### config.mk
export PLATFORM = asap7
export DESIGN_NAME = wb_grf
export DESIGN_NICKNAME = d
export VERILOG_FILES = /design/src/rtl/wb_grf_pkg.sv /design/src/rtl/wb_load_ext.sv /design/src/rtl/wb_grf.sv
export SDC_FILE = /design/constraint.sdc
export NUM_CORES = 2
export LEC_CHECK = 0
export ABC_AREA = 1
export BUFFER_PORTS_ARGS = -buffer_cell BUFx2_ASAP7_75t_R
export CAP_MARGIN = 0
export CORE_MARGIN = 3
export CORE_UTILIZATION = 45
export CORNER = WC
export DETAILED_ROUTE_END_ITERATION = 12
export HOLD_SLACK_MARGIN = 12.0
export SYNTH_ARGS = -nofsm -noshare
export SYNTH_HDL_FRONTEND = slang
export SYNTH_SLANG_ARGS = --single-unit
export TNS_END_PERCENT = 100
### constraint.sdc
# times in ps, capacitances in fF
create_clock -name clk -period 1100 [get_ports clk]
set_clock_uncertainty 15 [all_clocks]
set_input_delay 220 -clock clk [delete_from_list [all_inputs] [get_ports clk]]
set_output_delay 220 -clock clk [all_outputs]
set_load 0.5 [all_outputs]
### src/rtl/wb_grf_pkg.sv
// Shared decode constants for the P6 pipeline decoders and the write-back stage.
package wb_grf_pkg;

    // Primary opcodes (instr[31:26])
    localparam logic [5:0] OP_RTYPE = 6'b000000;
    localparam logic [5:0] OP_J     = 6'b000010;
    localparam logic [5:0] OP_JAL   = 6'b000011;
    localparam logic [5:0] OP_BEQ   = 6'b000100;
    localparam logic [5:0] OP_BNE   = 6'b000101;
    localparam logic [5:0] OP_ADDI  = 6'b001000;
    localparam logic [5:0] OP_ADDIU = 6'b001001;
    localparam logic [5:0] OP_SLTI  = 6'b001010;
    localparam logic [5:0] OP_ANDI  = 6'b001100;
    localparam logic [5:0] OP_ORI   = 6'b001101;
    localparam logic [5:0] OP_LUI   = 6'b001111;
    localparam logic [5:0] OP_LB    = 6'b100000;
    localparam logic [5:0] OP_LH    = 6'b100001;
    localparam logic [5:0] OP_LW    = 6'b100011;
    localparam logic [5:0] OP_LBU   = 6'b100100;
    localparam logic [5:0] OP_LHU   = 6'b100101;
    localparam logic [5:0] OP_SB    = 6'b101000;
    localparam logic [5:0] OP_SH    = 6'b101001;
    localparam logic [5:0] OP_SW    = 6'b101011;

    // Function codes for OP_RTYPE (instr[5:0])
    localparam logic [5:0] F_SLL  = 6'b000000;
    localparam logic [5:0] F_SRL  = 6'b000010;
    localparam logic [5:0] F_SRA  = 6'b000011;
    localparam logic [5:0] F_JR   = 6'b001000;
    localparam logic [5:0] F_JALR = 6'b001001;
    localparam logic [5:0] F_MFHI = 6'b010000;
    localparam logic [5:0] F_MTHI = 6'b010001;
    localparam logic [5:0] F_MFLO = 6'b010010;
    localparam logic [5:0] F_MTLO = 6'b010011;
    localparam logic [5:0] F_MULT = 6'b011000;
    localparam logic [5:0] F_DIV  = 6'b011010;
    localparam logic [5:0] F_ADDU = 6'b100001;
    localparam logic [5:0] F_SUBU = 6'b100011;
    localparam logic [5:0] F_AND  = 6'b100100;
    localparam logic [5:0] F_OR   = 6'b100101;
    localparam logic [5:0] F_SLT  = 6'b101010;
    localparam logic [5:0] F_SLTU = 6'b101011;

    // Link register written by jal
    localparam logic [4:0] REG_RA = 5'd31;

    // Source of the value written back to the register file
    typedef enum logic [2:0] {
        WB_ALU,
        WB_MEM,
        WB_EXT,
        WB_PC8,
        WB_MD
    } wb_src_e;

    // Load width/signedness seen by the load extender
    typedef enum logic [2:0] {
        LD_W,
        LD_B,
        LD_BU,
        LD_H,
        LD_HU
    } ld_type_e;

endpackage

### src/rtl/wb_load_ext.sv
// Byte/halfword lane select and sign/zero extension of the raw DM word.
module wb_load_ext
    import wb_grf_pkg::*;
(
    input  logic [31:0] i_rd,
    input  logic [1:0]  i_boff,
    input  ld_type_e    i_ld,
    output logic [31:0] o_data
);

    logic [7:0]  w_byte;
    logic [15:0] w_half;

    // Pick the addressed byte and halfword lanes out of the word
    always_comb begin
        w_byte = i_rd[7:0];
        case (i_boff)
            2'd0:    w_byte = i_rd[7:0];
            2'd1:    w_byte = i_rd[15:8];
            2'd2:    w_byte = i_rd[23:16];
            default: w_byte = i_rd[31:24];
        endcase
        w_half = i_boff[1] ? i_rd[31:16] : i_rd[15:0];
    end

    // Extend the selected lane according to the load type
    always_comb begin
        o_data = i_rd;
        case (i_ld)
            LD_B:    o_data = {{24{w_byte[7]}}, w_byte};
            LD_BU:   o_data = {24'd0, w_byte};
            LD_H:    o_data = {{16{w_half[15]}}, w_half};
            LD_HU:   o_data = {16'd0, w_half};
            default: o_data = i_rd;
        endcase
    end

endmodule

### src/rtl/wb_grf.sv
// W-stage write-back: destination/data decode, 32x32 register file with
// W->D bypass on both read ports, and a registered commit trace.
module wb_grf
    import wb_grf_pkg::*;
#(
    parameter int          NREG     = 32,
    parameter logic [31:0] PC_RESET = 32'h0000_3000
) (
    input  logic        clk,
    input  logic        reset,
    input  logic [31:0] instr_W,
    input  logic [31:0] pc_W,
    input  logic [31:0] pc_W8,
    input  logic [31:0] aluRet_W,
    input  logic [31:0] RD_W,
    input  logic [31:0] ext_W,
    input  logic [31:0] mdOut_W,
    input  logic [4:0]  ra1_D,
    input  logic [4:0]  ra2_D,
    output logic [31:0] rd1_D,
    output logic [31:0] rd2_D,
    output logic        we_W,
    output logic [4:0]  waddr_W,
    output logic [31:0] wdata_W,
    output logic        trace_valid,
    output logic [31:0] trace_pc,
    output logic [4:0]  trace_addr,
    output logic [31:0] trace_data
);

    logic [5:0]  w_op;
    logic [5:0]  w_funct;
    logic [4:0]  w_rt;
    logic [4:0]  w_rd;
    logic [4:0]  w_dst;
    wb_src_e     w_src;
    ld_type_e    w_ld;
    logic [31:0] w_ld_data;
    logic        w_unused_ok;

    logic [31:0] r_grf [NREG];

    assign w_op    = instr_W[31:26];
    assign w_funct = instr_W[5:0];
    assign w_rt    = instr_W[20:16];
    assign w_rd    = instr_W[15:11];

    // rs and shamt play no part in write-back
    assign w_unused_ok = ^{instr_W[25:21], instr_W[10:6]};

    // Decode destination register, write-back source and load type
    always_comb begin
        w_dst = 5'd0;
        w_src = WB_ALU;
        w_ld  = LD_W;
        case (w_op)
            OP_RTYPE: begin
                case (w_funct)
                    F_ADDU, F_SUBU, F_AND, F_OR, F_SLT, F_SLTU,
                    F_SLL, F_SRL, F_SRA: w_dst = w_rd;
                    F_JALR: begin
                        w_dst = w_rd;
                        w_src = WB_PC8;
                    end
                    F_MFHI, F_MFLO: begin
                        w_dst = w_rd;
                        w_src = WB_MD;
                    end
                    default: w_dst = 5'd0;
                endcase
            end
            OP_ORI, OP_ANDI, OP_ADDI, OP_ADDIU, OP_SLTI: w_dst = w_rt;
            OP_LUI: begin
                w_dst = w_rt;
                w_src = WB_EXT;
            end
            OP_LW: begin
                w_dst = w_rt;
                w_src = WB_MEM;
                w_ld  = LD_W;
            end
            OP_LB: begin
                w_dst = w_rt;
                w_src = WB_MEM;
                w_ld  = LD_B;
            end
            OP_LBU: begin
                w_dst = w_rt;
                w_src = WB_MEM;
                w_ld  = LD_BU;
            end
            OP_LH: begin
                w_dst = w_rt;
                w_src = WB_MEM;
                w_ld  = LD_H;
            end
            OP_LHU: begin
                w_dst = w_rt;
                w_src = WB_MEM;
                w_ld  = LD_HU;
            end
            OP_JAL: begin
                w_dst = REG_RA;
                w_src = WB_PC8;
            end
            default: w_dst = 5'd0;
        endcase
    end

    wb_load_ext u_load_ext (
        .i_rd   (RD_W),
        .i_boff (aluRet_W[1:0]),
        .i_ld   (w_ld),
        .o_data (w_ld_data)
    );

    // Select the write-back data; an rd/rt of $0 naturally yields no write
    always_comb begin
        wdata_W = aluRet_W;
        case (w_src)
            WB_MEM:  wdata_W = w_ld_data;
            WB_EXT:  wdata_W = ext_W;
            WB_PC8:  wdata_W = pc_W8;
            WB_MD:   wdata_W = mdOut_W;
            default: wdata_W = aluRet_W;
        endcase
    end

    assign waddr_W = w_dst;
    assign we_W    = (w_dst != 5'd0);

    // Commit the write-back result; reset clears every entry
    always_ff @(posedge clk or negedge reset) begin
        if (!reset) begin
            for (int i = 0; i < NREG; i++) begin
                r_grf[i] <= 32'd0;
            end
        end else if (we_W) begin
            r_grf[waddr_W] <= wdata_W;
        end
    end

    // Read ports: $0 is zero, a same-cycle W write wins over the array
    always_comb begin
        if (ra1_D == 5'd0) begin
            rd1_D = 32'd0;
        end else if (we_W && (ra1_D == waddr_W)) begin
            rd1_D = wdata_W;
        end else begin
            rd1_D = r_grf[ra1_D];
        end

        if (ra2_D == 5'd0) begin
            rd2_D = 32'd0;
        end else if (we_W && (ra2_D == waddr_W)) begin
            rd2_D = wdata_W;
        end else begin
            rd2_D = r_grf[ra2_D];
        end
    end

    // Trace of the last committed write; payload holds until the next write
    always_ff @(posedge clk or negedge reset) begin
        if (!reset) begin
            trace_valid <= 1'b0;
            trace_pc    <= PC_RESET;
            trace_addr  <= 5'd0;
            trace_data  <= 32'd0;
        end else begin
            trace_valid <= we_W;
            if (we_W) begin
                trace_pc   <= pc_W;
                trace_addr <= waddr_W;
                trace_data <= wdata_W;
            end
        end
    end

endmodule

==> impl_metrics.csv <==
group,metric,value,unit
run_status,status,"complete, no violations",
pwr,irDropWorstVdd,0.00191,V
cells_and_area,nFillCells,12300,
floorplanning,rows,178,
floorplanning,fp.dieH,54.4,µm
pwr,p_seq_frac,0.392,
pwr,p_sw_frac,0.319,
setup_path,cp_cell_sequence,"BUFx8 -> INVx4 -> NOR2x1 -> BUFx5 -> AO21x1 -> OAI21x1 -> AND3x1 -> NOR2x1 -> NAND2x1 -> OAI21x1 -> NAND2x1 -> BUFx2",
cts,htreeDepth,3,
floorplanning,start_util,0.454,
pwr,power_density,2470,mW/mm²
floorplanning,die_x,54.4,µm
sta,fmax,922,MHz
setup_path,critPathMaxStageDelay,88,ps
sta,fin_crit_sh,0.986,
pwr,p_leak,11.8,µW
setup_path,reg2reg_depth,2,
routing,vias_per_cell,8.69,
routing,drtPass1Iterations,4,
setup_path,crit_type,"input port to output pin",
cts,tritoncts,"built",
setup_path,endpoint_kind,"output pin",
logic_synthesis,syn_inst,8088,
logic_synthesis,yosysUniqueCellTypes,45,
pwr,clkPwrFrac,0.312,
logic_synthesis,ys.warnings.count,1,
routing,vias,84800,
sta,final-setup-viol-count,0,
setup_path,cp.required,865,ps
cells_and_area,nets,9497,
floorplanning,design.core.area,0.00233,mm²
sta,slew_headroom,0.144,
sta,tns,0,ps
pwr,power_frac_comb,0.297,
setup_path,cp-start-kind,"input port",
logic_synthesis,synth_comb_area_leader,"compound AO/OA/AOI/OAI gates",
placement,port_buffers,397,
placement,dpl_cell_area,0.00112,mm²
logic_synthesis,synthFlopType,"DFFASRHQNx1",
logic_synthesis,synth-compound-area-share,0.338,
cts,clock-sinks,1062,
sta,fin_crit,1084,ps
hold_path,whs_path_depth,1,
setup_path,cp_num_cells,12,
placement,place.gp.congestion,0.626,
logic_synthesis,synth_top_area_share,0.381,
pwr,p_total,2860,µW
grt,grt_use_total,0.139,
sta,worst_pin_slew,274,ps
logic_synthesis,synthAdderAreaFrac,0,
logic_synthesis,synth_seq_area_share,0.381,
setup_path,cp_slowest_cell,"BUFx5",
cts,cts_buffer_depth,3,
cts,clk_pin_slew_worst_paths,24,ps
logic_synthesis,synth_most_common_cell,"AO21x1",
hold_path,min_path_type,"flop to flop",
routing,routedWlPerCell,3.66,µm
setup_path,path_delay_family,"buffers and inverters",
logic_synthesis,ys_top_cells_by_count,"1442 x AO21x1, 1062 x DFFASRHQNx1, 777 x NOR2x1, 754 x NAND2x1, 665 x OA21x2",
cts,hold_buffers,0,
logic_synthesis,synthSimpleGateAreaFrac,0.198,
cells_and_area,drive_gt1_frac,0.218,
routing,wirelength,35700,µm
logic_synthesis,synthesis.area,0.00106,mm²
cells_and_area,stdcell_area,0.00116,mm²
logic_synthesis,yosysTopAreaCell,"DFFASRHQNx1",
routing,drc,0,
grt,grt_pass1_vias,71900,
grt,grt_pass1_wl,49700,µm
sta,hold_viol,0,
floorplanning,ioPinCount,408,
routing,drt_iter0_markers,1862,
setup_path,arrival,849,ps
sta,slew_violations,0,
cts,clock_latency,133,ps
logic_synthesis,synthXorXnorAreaFrac,0.000152,
logic_synthesis,syn_avg_cell_area,0.130,µm²
sta,whs,73.6,ps
grt,grt_start_max_net_pins,79,
logic_synthesis,synth_area_leaders,"DFFASRHQNx1 38%, AO21x1 12%, NOR2x1 6.4%",
setup_path,worst-path-buf-inv,4,
cts,numCtsBuffers,67,
cts,cts_root_buffer,"BUFx16f",
cells_and_area,antennaDiodeCount,0,
logic_synthesis,synth-seq-cells,1062,
grt,overflow,0,
floorplanning,dieArea,0.00296,mm²
cells_and_area,finish.utilization,0.499,
setup_path,crit_fanout,37,
routing,ant_nets,0,
logic_synthesis,synthArstFlopShare,1.00,
cells_and_area,syn_to_final_growth,9.97,%
pwr,power.net_switching,915,µW
pwr,internal_power,1940,µW
placement,dp.final_hpwl,24500,µm
job,drv_cap,0,
-- cells in the final DEF (no fill, tap or decap), drive strengths merged, types with 459 or more instances in the layout --
cell and n:
AOI21 459, TIEHI 1062, INV 538, NAND2 777
OA21 665, DFFASRHQN 1062, AO21 1642, NOR2 793
OAI21 534, BUF 919
-- path summary, 6_finish.rpt --
kind,start,to,slack (ps)
min in group asynchronous,reset,r_grf[200],92
hold reg to reg,r_grf[11],r_grf[11],74
setup / recovery,ra2_D[0],rd2_D[0],16
max in group asynchronous,reset,r_grf[565],602
hold / removal,r_grf[11],r_grf[11],74
setup reg to reg,r_grf[824],r_grf[824],871
-- cell type report --
type	instances	area (µm²)	share of cell area
multi-input combinational	5725	566	0.488
sequential	1062	403	0.347
timing repair buffer	816	73.0	0.0629
tie	1062	46.5	0.0400
clock buffer	103	34.6	0.0298
inverter	527	24.0	0.0207
tap	446	13.0	0.0112
clock inverter	11	1.02	0.000879
-- state kept, by name (all words and copies together), names as in the netlist --
register / flops
trace_data: 32
trace_valid: 1
trace_pc: 32
r_grf: 992
trace_addr: 5
-- worst reg2reg max path, stage by stage, from the launching register on --
cell and delay (ps):
DFFASRHQNx1 115, NAND2x1 35, OA21x2 38
-- logic make-up after synthesis --
| family | after synthesis |
|---|---|
| AO/OA/AOI/OAI | 3481 |
| AND/OR/NAND/NOR | 2243 |
| buffers and inverters | 1300 |
| flip-flops | 1062 |
| XOR/XNOR | 1 |
| other | 1 |
-- power by group through the flow --
stage | sequential, µW | clock [µW] | combinational (µW)
2_1_floorplan | 1120 | 0 | 673
3_3_place_gp | 1130 | 0 | 838
5_1_grt | 1130 | 920 | 889
3_5_place_dp | 1130 | 0 | 843
4_1_cts | 1120 | 892 | 846
6_report | 1120 | 893 | 850
-- timing repair --
item	in CTS	in global routing
setup buffers	0	0
resized for setup	1	3
setup endpoints to repair	5	4
pin swaps	0	1
-- metrics by stage --
| step | setup slack (ps) | cells |
|---|---|---|
| 2_1_floorplan | 164 | 9149 |
| 3_3_place_gp | -9.11 | 9638 |
| 3_5_place_dp | -13.1 | 9638 |
| 4_1_cts | 10.4 | 9752 |
| 5_1_grt | -0.787 | 9752 |
| 6_report | 15.8 | 9752 |
-- metal layers --
| metal | vias to the layer above | wire length [µm] | track usage |
|---|---|---|---|
| M1 | 28600 | - | - |
| M2 | 48500 | 11700 | 0.307 |
| M3 | 6936 | 17600 | 0.289 |
| M4 | 721 | 4770 | 0.0442 |
| M5 | 14 | 1600 | 0.0374 |
| M6 | 4 | 22 | 0.000760 |
| M7 | - | 3 | 0 |
Power figures use the tool's default switching activity.
